<file path="config.mk">
export PLATFORM = asap7
export DESIGN_NAME = instruction_fetch_flat
export DESIGN_NICKNAME = d
export VERILOG_FILES = /design/src/rtl/instruction_fetch_if.sv /design/src/rtl/instruction_fetch.sv /design/src/flat_wrapper.sv
export SDC_FILE = /design/constraint.sdc
export NUM_CORES = 1
export LEC_CHECK = 0
export ABC_AREA = 1
export BUFFER_PORTS_ARGS = -buffer_cell BUFx2_ASAP7_75t_R
export CAP_MARGIN = 20
export CELL_PAD_IN_SITES_DETAIL_PLACEMENT = 1
export CELL_PAD_IN_SITES_GLOBAL_PLACEMENT = 1
export CORE_MARGIN = 0.5
export CORE_UTILIZATION = 46
export CORNER = WC
export DETAILED_ROUTE_END_ITERATION = 10
export HOLD_SLACK_MARGIN = 8.0
export PLACE_DENSITY = 0.82
export SYNTH_ARGS = -nofsm -noshare
export SYNTH_HDL_FRONTEND = slang
export SYNTH_SLANG_ARGS = --single-unit
</file>
<file path="constraint.sdc">
# times in ps, capacitances in fF
create_clock -name i_clk -period 584 [get_ports i_clk]
set_input_delay 116.8 -clock i_clk [delete_from_list [all_inputs] [get_ports i_clk]]
set_output_delay 116.8 -clock i_clk [all_outputs]
set_load 2 [all_outputs]
</file>
<file path="src/rtl/instruction_fetch_if.sv">
// Instruction-memory read bus between the fetch unit (master) and memory (slave).
interface instruction_fetch_if;
  logic        o_mem_req;
  logic [31:0] o_mem_addr;
  logic        i_mem_ack;
  logic [31:0] i_mem_rdata;

  modport master (output o_mem_req, output o_mem_addr, input i_mem_ack, input i_mem_rdata);
  modport slave  (input o_mem_req, input o_mem_addr, output i_mem_ack, output i_mem_rdata);
endinterface

</file>
<file path="src/rtl/instruction_fetch.sv">
// Instruction fetch FSM (IDLE/REQ/HOLD) with PC, branch redirect and IR handshake.
// Optional fetch-timeout watchdog is built when IFETCH_TIMEOUT_EN is defined.
module instruction_fetch #(
  parameter logic [31:0] RESET_PC    = 32'h0000_0000,
  parameter int          TIMEOUT_CYC = 15
) (
  input  logic                        i_clk,
  input  logic                        i_rstn,
  input  logic                        i_run,
  input  logic                        i_pc_ld,
  input  logic [31:0]                 i_pc_target,
  instruction_fetch_if.master         mem,
  output logic [31:0]                 o_instruction,
  output logic                        o_il,
  input  logic                        i_ir_ready,
  output logic [31:0]                 o_pc,
  output logic                        o_busy,
  output logic                        o_fault
);
  typedef enum logic [1:0] {IDLE, REQ, HOLD} state_e;

  state_e      state_q;
  logic [31:0] pc_q, redir_pc_q, addr_q, instr_q, opc_q;
  logic        redir_q, req_q, il_q, busy_q;
  logic [31:0] pc_d, redir_tgt_d;
  logic        ack_ok, timeout_hit;

  assign pc_d        = i_pc_ld ? i_pc_target : pc_q;
  assign redir_tgt_d = i_pc_ld ? i_pc_target : redir_pc_q;
  // Acks are only meaningful while a request is actually on the bus
  assign ack_ok      = (state_q == REQ) && req_q && mem.i_mem_ack;

`ifdef IFETCH_TIMEOUT_EN
  localparam int CW = $clog2(TIMEOUT_CYC + 1);
  logic [CW-1:0] wait_q;
  logic          fault_q;

  assign timeout_hit = (state_q == REQ) && req_q && !mem.i_mem_ack &&
                       (wait_q == CW'(TIMEOUT_CYC - 1));

  always_ff @(posedge i_clk or negedge i_rstn) begin
    if (!i_rstn) begin
      wait_q  <= '0;
      fault_q <= 1'b0;
    end else begin
      if (state_q != REQ || !req_q || mem.i_mem_ack || timeout_hit) wait_q <= '0;
      else                                                          wait_q <= wait_q + 1'b1;
      if (timeout_hit) fault_q <= 1'b1;
    end
  end
  assign o_fault = fault_q;
`else
  assign timeout_hit = 1'b0;
  assign o_fault     = 1'b0;
`endif

  always_ff @(posedge i_clk or negedge i_rstn) begin
    if (!i_rstn) begin
      state_q    <= IDLE;
      pc_q       <= RESET_PC;
      redir_pc_q <= '0;
      redir_q    <= 1'b0;
      req_q      <= 1'b0;
      addr_q     <= RESET_PC;
      instr_q    <= '0;
      opc_q      <= '0;
      il_q       <= 1'b0;
      busy_q     <= 1'b0;
    end else begin
      il_q <= 1'b0;
      case (state_q)
        IDLE: begin
          pc_q <= pc_d;
          if (i_run) begin
            state_q <= REQ;
            busy_q  <= 1'b1;
            req_q   <= 1'b1;
            addr_q  <= pc_d;
          end
        end
        REQ: begin
          if (i_pc_ld) begin
            redir_q    <= 1'b1;
            redir_pc_q <= i_pc_target;
          end
          if (ack_ok) begin
            if (redir_q || i_pc_ld) begin
              // Drop the in-flight word and reissue straight at the target
              pc_q    <= redir_tgt_d;
              addr_q  <= redir_tgt_d;
              redir_q <= 1'b0;
            end else begin
              instr_q <= mem.i_mem_rdata;
              opc_q   <= pc_q;
              pc_q    <= pc_q + 32'd1;
              il_q    <= 1'b1;
              req_q   <= 1'b0;
              state_q <= HOLD;
            end
          end else if (timeout_hit) begin
            req_q <= 1'b0;
          end else if (!req_q) begin
            req_q <= 1'b1;
          end
        end
        HOLD: begin
          pc_q <= pc_d;
          if (i_ir_ready) begin
            if (i_run) begin
              state_q <= REQ;
              req_q   <= 1'b1;
              addr_q  <= pc_d;
            end else begin
              state_q <= IDLE;
              busy_q  <= 1'b0;
            end
          end
        end
        default: begin
          state_q <= IDLE;
          busy_q  <= 1'b0;
          req_q   <= 1'b0;
        end
      endcase
    end
  end

  assign mem.o_mem_req  = req_q;
  assign mem.o_mem_addr = addr_q;
  assign o_instruction  = instr_q;
  assign o_pc           = opc_q;
  assign o_il           = il_q;
  assign o_busy         = busy_q;
endmodule

</file>
<file path="src/flat_wrapper.sv">
// flat-port wrapper written by rule: the top's interface ports become plain ports
module instruction_fetch_flat 
#(
  parameter logic [31:0] RESET_PC    = 32'h0000_0000,
  parameter int          TIMEOUT_CYC = 15
)
  (i_clk, i_rstn, i_run, i_pc_ld, i_pc_target, o_instruction, o_il, i_ir_ready, o_pc, o_busy, o_fault, mem_o_mem_req, mem_o_mem_addr, mem_i_mem_ack, mem_i_mem_rdata);
  instruction_fetch_if mem_i ();
  input  logic i_clk;
  input  logic i_rstn;
  input  logic i_run;
  input  logic i_pc_ld;
  input  logic [31:0] i_pc_target;
  output logic [31:0] o_instruction;
  output logic o_il;
  input  logic i_ir_ready;
  output logic [31:0] o_pc;
  output logic o_busy;
  output logic o_fault;
  output wire logic [$bits(mem_i.o_mem_req)-1:0] mem_o_mem_req;
  output wire logic [$bits(mem_i.o_mem_addr)-1:0] mem_o_mem_addr;
  input wire logic [$bits(mem_i.i_mem_ack)-1:0] mem_i_mem_ack;
  input wire logic [$bits(mem_i.i_mem_rdata)-1:0] mem_i_mem_rdata;
  assign mem_o_mem_req = mem_i.o_mem_req;
  assign mem_o_mem_addr = mem_i.o_mem_addr;
  assign mem_i.i_mem_ack = mem_i_mem_ack;
  assign mem_i.i_mem_rdata = mem_i_mem_rdata;
  instruction_fetch #(.RESET_PC(RESET_PC), .TIMEOUT_CYC(TIMEOUT_CYC)) u_core (.i_clk(i_clk), .i_rstn(i_rstn), .i_run(i_run), .i_pc_ld(i_pc_ld), .i_pc_target(i_pc_target), .mem(mem_i), .o_instruction(o_instruction), .o_il(o_il), .i_ir_ready(i_ir_ready), .o_pc(o_pc), .o_busy(o_busy), .o_fault(o_fault));
endmodule
</file>
Word level (Yosys, flattened, before mapping). Index checks and enable logic that the tools add are counted.

Register bits: 166. Output and inout bits: 100. Word-level logic and storage cells: 66.

$add $sub $neg: 1. Equality and inequality tests: 9. Multiplexer cells: 31. Bitwise gates (word level): 2. Reductions and logical operators: 13.

Operators by type and width (count): two-way mux 32 bit (8); one-hot mux 32 bit (3 select lines) (1); one-hot mux 32 bit (2 select lines) (1); adder 32 x 1 -> 32 bit, second input constant (1); two-way mux 1 bit (14); AND reduction 4 bit (3); != test 2 bit, second input constant (5); two-way mux 2 bit (4); one-hot mux 1 bit (3 select lines) (2); one-hot mux 2 bit (3 select lines) (1); AND reduction 2 bit (2); != test 3 bit, second input constant (1); AND reduction 3 bit (1); nonzero test 3 bit (1); equality test 2 x 1 -> 1 bit, second input constant (1); equality test 2 bit, second input constant (1); logical AND 1 bit (2); zero test 2 bit (1); != test 2 x 1 -> 1 bit, second input constant (1); inverter 1 bit (2); nonzero test 2 bit (1); OR reduction 2 bit (1); logical OR 1 bit (1).

Depth between registers and ports, before layout. Gate-level depths: netlist of the first run.

Depth after elaboration: 5. Depth in mapped cells: 10.

Least setup slack after synthesis of the first run. OpenSTA, ideal clock, no wires.

Path type: register to register. Start: reg u_core.state_q[0]. End: reg u_core.pc_q[18]. Library setup time: 37.0 ps. Arrival: 402.2 ps. Required time: 547.0 ps. Setup slack: 144.8 ps. Stages on the path, launching flop included: 10. Buffers on the path: 2. Clock period less this slack: 439.2 ps. Cells stage by stage: DFFASRHQNx1 INVx4 NAND2x2 INVx3 AND3x2 AO21x1 BUFx6f BUFx4f NOR2x1 AOI21x1.

Word-level cells in the longest chain between the ends: 5.

Ends and longest elaborated chain: start, declared (RTL line instruction_fetch.sv:22) `state_e state_q;`; start signal, assigned (RTL line instruction_fetch.sv:59) `state_q <= IDLE;`; start signal, assigned (RTL line instruction_fetch.sv:75) `state_q <= REQ;`; start signal, assigned (RTL line instruction_fetch.sv:98) `state_q <= HOLD;`; equality test 2 x 1 -> 1 bit (RTL line instruction_fetch.sv:31, instruction_fetch.sv:71); logical AND 1 bit (2 in series) (RTL line instruction_fetch.sv:31) `assign ack_ok = (state_q == REQ) && req_q && mem.i_mem_ack;`; != test 2 x 1 -> 1 bit (no line); AND reduction 2 bit (no line); end signal, assigned (RTL line instruction_fetch.sv:73) `pc_q <= pc_d;`; end signal, assigned (RTL line instruction_fetch.sv:89) `pc_q <= redir_tgt_d;`; end signal, assigned (RTL line instruction_fetch.sv:95) `pc_q <= pc_q + 32'd1;`; end, declared (RTL line instruction_fetch.sv:23) `logic [31:0] pc_q, redir_pc_q, addr_q, instr_q, opc_q;`.

Parallel ways exist; a longest one is shown, timed or not. A chain may end at the register's enable or synchronous reset.

Worst setup path in the final report of the first run.
Start: reg u_core.state_q[1]. End: reg u_core.instr_q[21] (netlist: u_core.o_instruction[21]).

Word-level cells in the longest chain between the ends: 4.

Ends and longest elaborated chain: equality test 2 x 1 -> 1 bit * (RTL line instruction_fetch.sv:31, instruction_fetch.sv:71); logical AND 1 bit (2 in series) (RTL line instruction_fetch.sv:31); AND reduction 3 bit (no line) *; end signal, assigned (RTL line instruction_fetch.sv:93) `instr_q <= mem.i_mem_rdata;`; end, declared (RTL line instruction_fetch.sv:23).

Every way passes the cells marked *; elsewhere a longest branch is shown, timed or not.

==> out/results.txt, run 1 <==
Status - complete, no violations
CTS tree - done
Count of state elements after synthesis - 166
CP arrival - 653 ps
Clock Path Buffers - 2
Hold Violations, Final - 0
PwrDens - 9510 mW/mm²
FMAX - 1790 MHz
Placed Area - 167 µm²
Synth Warn # - 1
Setup CP Type - register to register
R2R depth - 7
CP Capture Type - register
Synthesized area - 149 µm²
Cell-internal power - 0.926 mW
DR DRC count - 0
Sw frac - 43.2%
Largest net degree at the start of global routing - 69
Crit path required time - 677 ps
Insertion delay to the later sink of the worst-skew pair - 128 ps
Share of cells above drive strength 1 - 29.2%
Avg Inst Size Synth - 0.132 µm²
Post-synthesis sequential area ratio - 42.3%
Post-route worst setup slack - 24.2 ps
Min Hold Slack - 18.0 ps
CTS Sinks - 166
Max Slew Vio Count - 0
Vias in the first global route - 10234
Worst Clk Skew - 9.41 ps
Hold buffers post-CTS - 1
Starting Density - 46.6%
Worst Max-Slew Pin Slew - 234 ps
Antenna-violating nets left - 0
Pre-CTS setup slack - 56.8 ps
MaxCap Viol Count - 0
Final wirelength - 3420 µm
Worst rel slew slack - 26.7%
Total Neg Setup Slack - 0 ps
Max IR drop VDD - 0.00373 V
DR pass1 iterations - 4
Post_cts resized - 0
RSZ-0062 raised after global routing - false
Max FO, Critical Path - 64
DR WL/cell - 2.17 µm
Core area - 319 µm²
Seq pwr share - 32.7%
Post-CTS setup repair buffer count - 0
CTS Buf Count - 17
LEAKAGE - 1590 nW
All-Layer GR Usage - 11.7%
RePlAce Congestion - 0.571
Commonest non-fill, non-tap cell in the layout - INVx1
Top_reg_cell synth - DFFASRHQNx1
Startpoint class of the critical path - register
Post-synthesis cell type count - 36
Combinational power share - 53.3%
Design area - 172 µm²
Fillcell total - 2392
Worst Hold Class - input pin to asynchronous set/reset pin
Port buffer count - 168
Total power - 1.63 mW
Final worst-path cycle share - 95.9%
Multi-input logic area - 69.7 µm²
Die area - 361 µm²
Reg clk slew, reported paths - 26 ps
Syn Inst Count - 1128
I/O pin cnt - 170
Reg2reg end - u_core.o_instruction[21]
NetSw - 0.706 mW
Via-to-Cell Ratio - 6.89
Async set-or-reset flop fraction in the synthesized netlist - 100%
Min Tclk post-route - 560 ps
Clk root buf - BUFx4
H-tree Lvls - 4
Fin nets - 1504
Final setup violation count - 0
Clk pwr share - 14.0%
Dpl hpwl - 2470 µm
Worst r2r src - u_core.state_q[1]
First-pass GRT wire length - 5380 µm
Total number of vias - 10866
Layout area overhead - 15.4%
Total grt overflow - 0
Die Y - 19.0 µm
1st-iter DRT viols - 213
Antenna cell count - 0
Commonest non-fill, non-tap cells in the layout - INVx1 (182), BUFx2 (177), DFFASRHQNx1 (166), TIEHIx1 (166), NOR2x1 (130)
Site Rows - 66
Register-to-Register Setup Slack - 24 ps
Die X - 19.0 µm
Storage cell area - 62.9 µm²
==> registers in the layout (all words and copies together), names as in the netlist <==
name / count
u_core.mem.o_mem_addr: 32
u_core.redir_q: 1
u_core.o_instruction: 32
u_core.o_il: 1
u_core.o_busy: 1
u_core.redir_pc_q: 32
u_core.pc_q: 32
u_core.o_pc: 32
u_core.state_q: 2
u_core.mem.o_mem_req: 1
==> worst max path at each step <==
stage                     cells past startpoint               from                        to  slack (ps)
after detailed placement                      7  u_core.state_q[1]  u_core.o_instruction[21]          57
after floorplan                               9  u_core.state_q[0]           u_core.pc_q[18]         145
final                                         7  u_core.state_q[1]  u_core.o_instruction[21]          24
after global routing                          7  u_core.state_q[1]  u_core.o_instruction[21]          13
after CTS                                     7  u_core.state_q[1]  u_core.o_instruction[21]          51
after global placement                        7  u_core.state_q[1]           u_core.o_pc[23]          71
==> cells by family after synthesis <==
group,share of synthesized area [%]
flip-flops,42.3
AND/OR/NAND/NOR,22.2
XOR/XNOR,1.40
buffers and inverters,10.9
AO/OA/AOI/OAI,23.2
other,0.0588
==> power by group through the flow <==
stage	registers [mW]	clock network [mW]	logic [mW]
floorplan	0.516	0	0.754
global placement	0.538	0	0.854
global route	0.542	0.240	0.916
CTS	0.535	0.232	0.872
finish	0.534	0.229	0.870
detailed placement	0.540	0	0.867
==> per-layer routing <==
layer	up-vias	track usage (%)	routed length (µm)
M1	4002	-	-
M2	6135	30.2	1390
M3	652	22.7	1630
M4	77	2.37	339
M5	0	2.20	56
M6	0	0	0
M7	-	0	0
==> synthesized netlist by cell type (3+ instances only) <==
cell type | count | share of area (%)
AND2x2 | 63 | 3.7
AOI22x1 | 7 | 0.69
XOR2x2 | 12 | 1.3
NAND3x1 | 4 | 0.43
OAI21x1 | 92 | 7.2
AO21x2 | 60 | 4.1
OA21x2 | 50 | 3.4
NOR2x1 | 130 | 7.6
DFFASRHQNx1 | 166 | 42
BUFx2 | 37 | 1.8
OAI22x1 | 9 | 0.88
AO21x1 | 79 | 4.6
INVx1 | 183 | 5.4
BUFx6f | 6 | 0.59
BUFx3 | 9 | 0.53
NAND2x1 | 90 | 5.3
AND3x1 | 66 | 3.9
BUFx12f | 11 | 1.9
NOR3x1 | 4 | 0.43
NOR2x2 | 3 | 0.29
AOI21x1 | 26 | 2.0
BUFx4f | 3 | 0.24
==> critical path, cell delays in order, from the launching register on <==
cell and delay (ps):
DFFASRHQNx1 137, NAND2x2 72, INVx3 21, AND3x2 32, BUFx6f 53, AND2x6 72
INVx8 40, AO21x2 54
==> layout make-up <==
class	instances	share of cell area [%]
Clock buffer	22	2.49
Clock inverter	9	0.476
Inverter	189	5.00
Multi-Input combinational cell	705	40.6
Sequential cell	166	36.7
Tap cell	132	2.24
Tie cell	167	4.25
Timing Repair Buffer	188	8.31
==> stage by stage <==
stage / instances / utilization (%)
floorplan: 1293 / -
global placement: 1546 / 52.1
detailed placement: 1546 / 52.1
CTS: 1578 / 53.7
global route: 1578 / 53.7
finish: 1578 / 53.7
Power figures use the tool's default switching activity.
==> run 2, diff against run 1 <==
--- a/config.mk
+++ b/config.mk
@@ -6,7 +6,7 @@
 export NUM_CORES = 1
 export LEC_CHECK = 0
 export ABC_AREA = 1
-export BUFFER_PORTS_ARGS = -buffer_cell BUFx2_ASAP7_75t_R
+export BUFFER_PORTS_ARGS = -buffer_cell BUFx4_ASAP7_75t_R
 export CAP_MARGIN = 20
 export CELL_PAD_IN_SITES_DETAIL_PLACEMENT = 1
 export CELL_PAD_IN_SITES_GLOBAL_PLACEMENT = 1
==> run 2 against run 1 <==
Against the previous run: total power increased by 2.6%; count of clock-buffer cells in the layout decreased by 4; global-route usage rose by 0.10 points; combinational power grew 5.2%; hold slack improved by 13 ps; cell count fell by 0.13%.
==> out/results.txt, run 2 (synthesized netlist as in run 1, its figures left out) <==
Setup CP Type - register to register
DR WL M3 - 1660 µm (+2.0%)
Port buffer count - 168 (unchanged)
H-tree Lvls - 4 (unchanged)
Total grt overflow - 0 (unchanged)
DR pass1 iterations - 4 (unchanged)
Critical path startpoint - u_core.state_q[0]
Max Slew Vio Count - 0 (unchanged)
All-Layer GR Usage - 11.8% (+0.10 points)
Hold Violations, Final - 0 (unchanged)
DR WL/cell - 2.17 µm (+0.19%)
Status - complete, no violations
LEAKAGE - 1730 nW (+9.0%)
Reg2reg end - u_core.o_pc[3]
Worst r2r src - u_core.state_q[0]
Core area - 319 µm² (unchanged)
I/O pin cnt - 170 (unchanged)
Die X - 19.0 µm (unchanged)
Vias in the first global route - 10417 (+1.8%)
Register-to-Register Setup Slack - 28 ps (+4 ps)
Clk root buf - BUFx4
Max IR drop VDD - 0.00282 V (-24%)
Largest net degree at the start of global routing - 81 (+17%)
Insertion delay to the later sink of the worst-skew pair - 128 ps (about the same)
Fin nets - 1501 (-0.20%)
CTS tree - done
CP Capture Type - register
Die area - 361 µm² (unchanged)
FMAX - 1800 MHz (+0.67%)
Total number of vias - 10877 (+0.10%)
Final setup violation count - 0 (unchanged)
Clock Path Buffers - 2 (unchanged)
Antenna-violating nets left - 0 (unchanged)
Worst Hold Class - input pin to asynchronous set/reset pin
Post-CTS setup repair buffer count - 0 (unchanged)
Startpoint class of the critical path - register
Worst Max-Slew Pin Slew - 240 ps (+5.18 ps)
Final worst-path cycle share - 95.2% (-0.63 points)
RePlAce Congestion - 0.557 (-2.4%)
Fin util - 55.5% (+1.7 points)
Share of cells above drive strength 1 - 29.1% (-0.098 points)
Worst rel slew slack - 25.1% (-1.6 points)
Total Neg Setup Slack - 0 ps (unchanged)
DR DRC count - 0 (unchanged)
Worst Clk Skew - 9.08 ps (-0.338 ps)
Site Rows - 66 (unchanged)
PwrDens - 9450 mW/mm² (-0.60%)
Pre-CTS setup slack - 34.0 ps (-22.8 ps)
CTS Buf Count - 17 (unchanged)
M2 WL - 1380 µm (-1.2%)
Starting Density - 46.6% (unchanged)
Commonest non-fill, non-tap cell in the layout - INVx1
Via-to-Cell Ratio - 6.90 (+0.23%)
Max FO, Critical Path - 64 (unchanged)
Reg clk slew, reported paths - 27 ps (about the same)
MaxCap Viol Count - 0 (unchanged)
Crit path required time - 678 ps (about the same)
Die Y - 19.0 µm (unchanged)
Post-route worst setup slack - 27.9 ps (+3.70 ps)
Final wirelength - 3420 µm (about the same)
Antenna cell count - 0 (unchanged)
Layout area overhead - 19.1%
Min Tclk post-route - 556 ps (-3.70 ps)
Commonest non-fill, non-tap cells in the layout - INVx1 (182), BUFx4 (168), DFFASRHQNx1 (166), TIEHIx1 (166), NOR2x1 (130)
Wire length on M4 - 334 µm (-1.5%)
Fillcell total - 2325 (-2.8%)
RSZ-0062 raised after global routing - false
Dpl hpwl - 2470 µm (about the same)
First-pass GRT wire length - 5470 µm (+1.7%)
1st-iter DRT viols - 253 (+19%)
R2R depth - 9 (+2)
CTS Sinks - 166 (unchanged)
CP arrival - 651 ps (-3 ps)
-- run 2: cell count changes in the layout (fill, tap and decap cells not counted), moves of 2 or more --
| cell | delta |
|---|---|
| BUFx2 | -173 |
| BUFx4 | +167 |
| BUFx8 | -4 |
| CKINVDCx5p33 | +2 |
| CKINVDCx6p67 | +2 |
-- run 2: area by class of cell --
class	count	area, µm²	share of cell area [%]
flip-flops and latches	166	62.9	35.5
clock inverters	14	2.26	1.28
inverters	189	8.60	4.85
well taps	132	3.85	2.17
clock buffers	18	3.57	2.02
multi-input cells	705	69.7	39.3
repair buffers	185	19.1	10.8
tie cells	167	7.30	4.12
-- run 2: worst max-delay path by stage --
stage                      end  slack [ps]
3_5_place_dp    u_core.pc_q[2]          34
3_3_place_gp    u_core.pc_q[2]          41
4_1_cts         u_core.pc_q[2]          25
2_1_floorplan  u_core.pc_q[18]         145
6_report        u_core.o_pc[3]          28
5_1_grt         u_core.o_pc[3]          12
-- run 2: where the power goes --
group          switching [mW]  leakage, nW  internal, mW
combinational           0.508         1250         0.405
clock                   0.113         97.5         0.112
sequential             0.0921          386         0.443
total                   0.713         1730         0.960
-- run 2: what timing repair did --
item                                    in CTS  in global routing
hold buffers                                 0                  1
endpoints found under the setup margin       0                  1
hold endpoints to repair                     0                  1
gates resized for setup                      0                  1
-- run 2: per-stage QoR --
| step | hold slack, ps | area [µm²] | power (mW) | instances |
|---|---|---|---|---|
| after floorplan | 78.5 | 156 | 1.27 | 1293 |
| after global placement | 81.1 | 171 | 1.44 | 1543 |
| after detailed placement | 81.8 | 171 | 1.46 | 1543 |
| after CTS | 14.9 | 177 | 1.68 | 1575 |
| after global routing | 31.4 | 177 | 1.74 | 1576 |
| final | 30.9 | 177 | 1.68 | 1576 |
-- run 2: worst max-delay path, cell delays in order, from the launching register on --
cell and delay, ps:
DFFASRHQNx1 137, INVx4 30, NAND2x2 27, INVx3 17, AND3x2 45, BUFx6f 59, AND2x6 74, INVx8 34
NOR2x1 26, AO21x2 30
-- run 2: metal layers --
| layer | global-route usage, % | share of wire [%] | vias to the layer above |
|---|---|---|---|
| M1 | - | - | 3997 |
| M5 | 1.89 | 1.4 | 0 |
| M7 | 0 | 0 | - |
| M6 | 0 | 0 | 0 |
| M4 | 2.36 | 9.8 | 76 |
| M3 | 23.5 | 49 | 649 |
| M2 | 30.0 | 40 | 6155 |
==> run 3, diff against run 2 <==
--- a/config.mk
+++ b/config.mk
@@ -16,6 +16,7 @@
 export DETAILED_ROUTE_END_ITERATION = 10
 export HOLD_SLACK_MARGIN = 8.0
 export PLACE_DENSITY = 0.82
+export RECOVER_POWER = 25
 export SYNTH_ARGS = -nofsm -noshare
 export SYNTH_HDL_FRONTEND = slang
 export SYNTH_SLANG_ARGS = --single-unit
==> run 3 against run 2 <==
Against the previous run: the flow now finishes with violations (max-slew violations); combinational power about the same; design area is 0.11% lower; count of clock-buffer cells in the layout did not move; clock power about the same; sequential power hardly changed; global-route usage stayed put; setup slack worse by 0.066 ps; die area unchanged; non-clock buffer count stayed put; critical path type unchanged; highest routed layer unchanged.
==> out/results.txt, run 3 (synthesized netlist as in run 1, its figures left out) <==
CTS Sinks - 166 (unchanged)
CP Capture Type - register
DR DRC count - 0 (unchanged)
Max IR drop VDD - 0.00282 V (about the same)
Reg clk slew, reported paths - 27 ps (about the same)
RePlAce Congestion - 0.557 (unchanged)
Final wirelength - 3420 µm (unchanged)
Status - complete, but fails checks
Total number of vias - 10875 (-0.018%)
Total Neg Setup Slack - 0 ps (unchanged)
Commonest non-fill, non-tap cells in the layout - INVx1 (182), BUFx4 (168), DFFASRHQNx1 (166), TIEHIx1 (166), NOR2x1 (130)
CP arrival - 651 ps (about the same)
Vias in the first global route - 10417 (unchanged)
Site Rows - 66 (unchanged)
CTS tree - done
Share of cells above drive strength 1 - 29.1% (unchanged)
Dpl hpwl - 2470 µm (unchanged)
Die Y - 19.0 µm (unchanged)
Min Tclk post-route - 556 ps (+0.0660 ps)
DR pass1 iterations - 4 (unchanged)
H-tree Lvls - 4 (unchanged)
FMAX - 1800 MHz (about the same)
Die area - 361 µm² (unchanged)
Hold Violations, Final - 0 (unchanged)
Core area - 319 µm² (unchanged)
Max Slew Vio Count - 81 (+81)
DR WL/cell - 2.17 µm (unchanged)
Starting Density - 46.6% (unchanged)
Port buffer count - 168 (unchanged)
Startpoint class of the critical path - register
1st-iter DRT viols - 253 (unchanged)
Clk root buf - BUFx4
Via-to-Cell Ratio - 6.90 (about the same)
Failing checks - max-slew violations
Antenna cell count - 0 (unchanged)
Worst Hold Class - input pin to register
Fillcell total - 2327 (+0.086%)
Pre-CTS setup slack - 34.0 ps (unchanged)
MaxCap Viol Count - 0 (unchanged)
Worst Clk Skew - 9.08 ps (-0.0000100 ps)
Fin nets - 1501 (unchanged)
Clock Path Buffers - 2 (unchanged)
Post-CTS setup repair buffer count - 0 (unchanged)
Worst rel slew slack - -89.6% (-110 points)
Layout area overhead - 19.0%
Final setup violation count - 0 (unchanged)
Total grt overflow - 0 (unchanged)
RSZ-0062 raised after global routing - false
Max FO, Critical Path - 64 (unchanged)
LEAKAGE - 1730 nW (-0.27%)
First-pass GRT wire length - 5470 µm (unchanged)
Post-route worst setup slack - 27.8 ps (-0.0660 ps)
Commonest non-fill, non-tap cell in the layout - INVx1
I/O pin cnt - 170 (unchanged)
Antenna-violating nets left - 0 (unchanged)
Crit path required time - 678 ps (about the same)
Largest net degree at the start of global routing - 81 (unchanged)
Insertion delay to the later sink of the worst-skew pair - 128 ps (about the same)
Final worst-path cycle share - 95.2% (about the same)
PwrDens - 9470 mW/mm² (+0.11%)
Setup CP Type - register to register
CTS Buf Count - 17 (unchanged)
All-Layer GR Usage - 11.8% (unchanged)
Die X - 19.0 µm (unchanged)
Worst Max-Slew Pin Slew - 607 ps (+367 ps)
==> run 3: timing repair <==
action	4_1_cts	5_1_grt
endpoints found under the setup margin	0	1
resized for setup	0	1
hold buffers	0	1
hold endpoints to repair	0	1
==> run 3: final cells by class <==
type	instances	area [µm²]	area share, %
tie	167	7.30	4.13
clock buffer	18	3.57	2.02
multi-input combinational	705	69.7	39.3
inverter	189	8.60	4.86
sequential	166	62.9	35.5
tap	132	3.85	2.17
clock inverter	14	2.26	1.28
timing repair buffer	185	18.9	10.7
==> run 3: path summary, 6_finish.rpt <==
kind / from / endpoint / slack [ps] / cells past startpoint
setup reg to reg: u_core.state_q[0] / u_core.o_pc[3] / 28 / 9
hold reg to reg: u_core.redir_pc_q[0] / u_core.redir_pc_q[0] / 82 / 1
setup / recovery: u_core.state_q[0] / u_core.o_pc[3] / 28 / 9
max in group asynchronous: i_rstn / u_core.o_instruction[1] / 130 / 3
hold / removal: mem_i_mem_rdata[31] / u_core.o_instruction[31] / 49 / 3
min in group asynchronous: i_rstn / u_core.mem.o_mem_addr[21] / 143 / 2
==> run 3: per-layer routing <==
metal	track usage, %	routed length (µm)	part of all wire [%]	up-vias
M6	0	0	0	0
M4	2.36	334	9.8	76
M7	0	0	0	-
M2	30.0	1380	40	6153
M5	1.89	49	1.4	0
M3	23.5	1660	49	649
M1	-	-	-	3997
==> run 3: per-stage QoR <==
step	util [%]	hold slack, ps	power, mW	instance area [µm²]	std cells
after floorplan	-	78.5	1.27	156	1293
after global placement	53.6	81.1	1.44	171	1543
after detailed placement	53.6	81.8	1.46	171	1543
after CTS	55.4	14.9	1.68	177	1575
after global routing	55.4	40.8	1.74	177	1576
final	55.4	49.4	1.68	177	1576
==> run 3: critical path: stages, from the launching register on <==
cell         delay [ps]
DFFASRHQNx1         137
INVx4                30
NAND2x2              27
INVx3                17
AND3x2               45
BUFx6f               59
AND2x6               74
INVx8                34
NOR2x1               26
AO21x2               30
==> run 3: power breakdown <==
| part | internal, mW | switching [mW] |
|---|---|---|
| Combinational | 0.405 | 0.508 |
| Sequential | 0.444 | 0.0921 |
| Clock | 0.112 | 0.113 |
| Total | 0.961 | 0.713 |
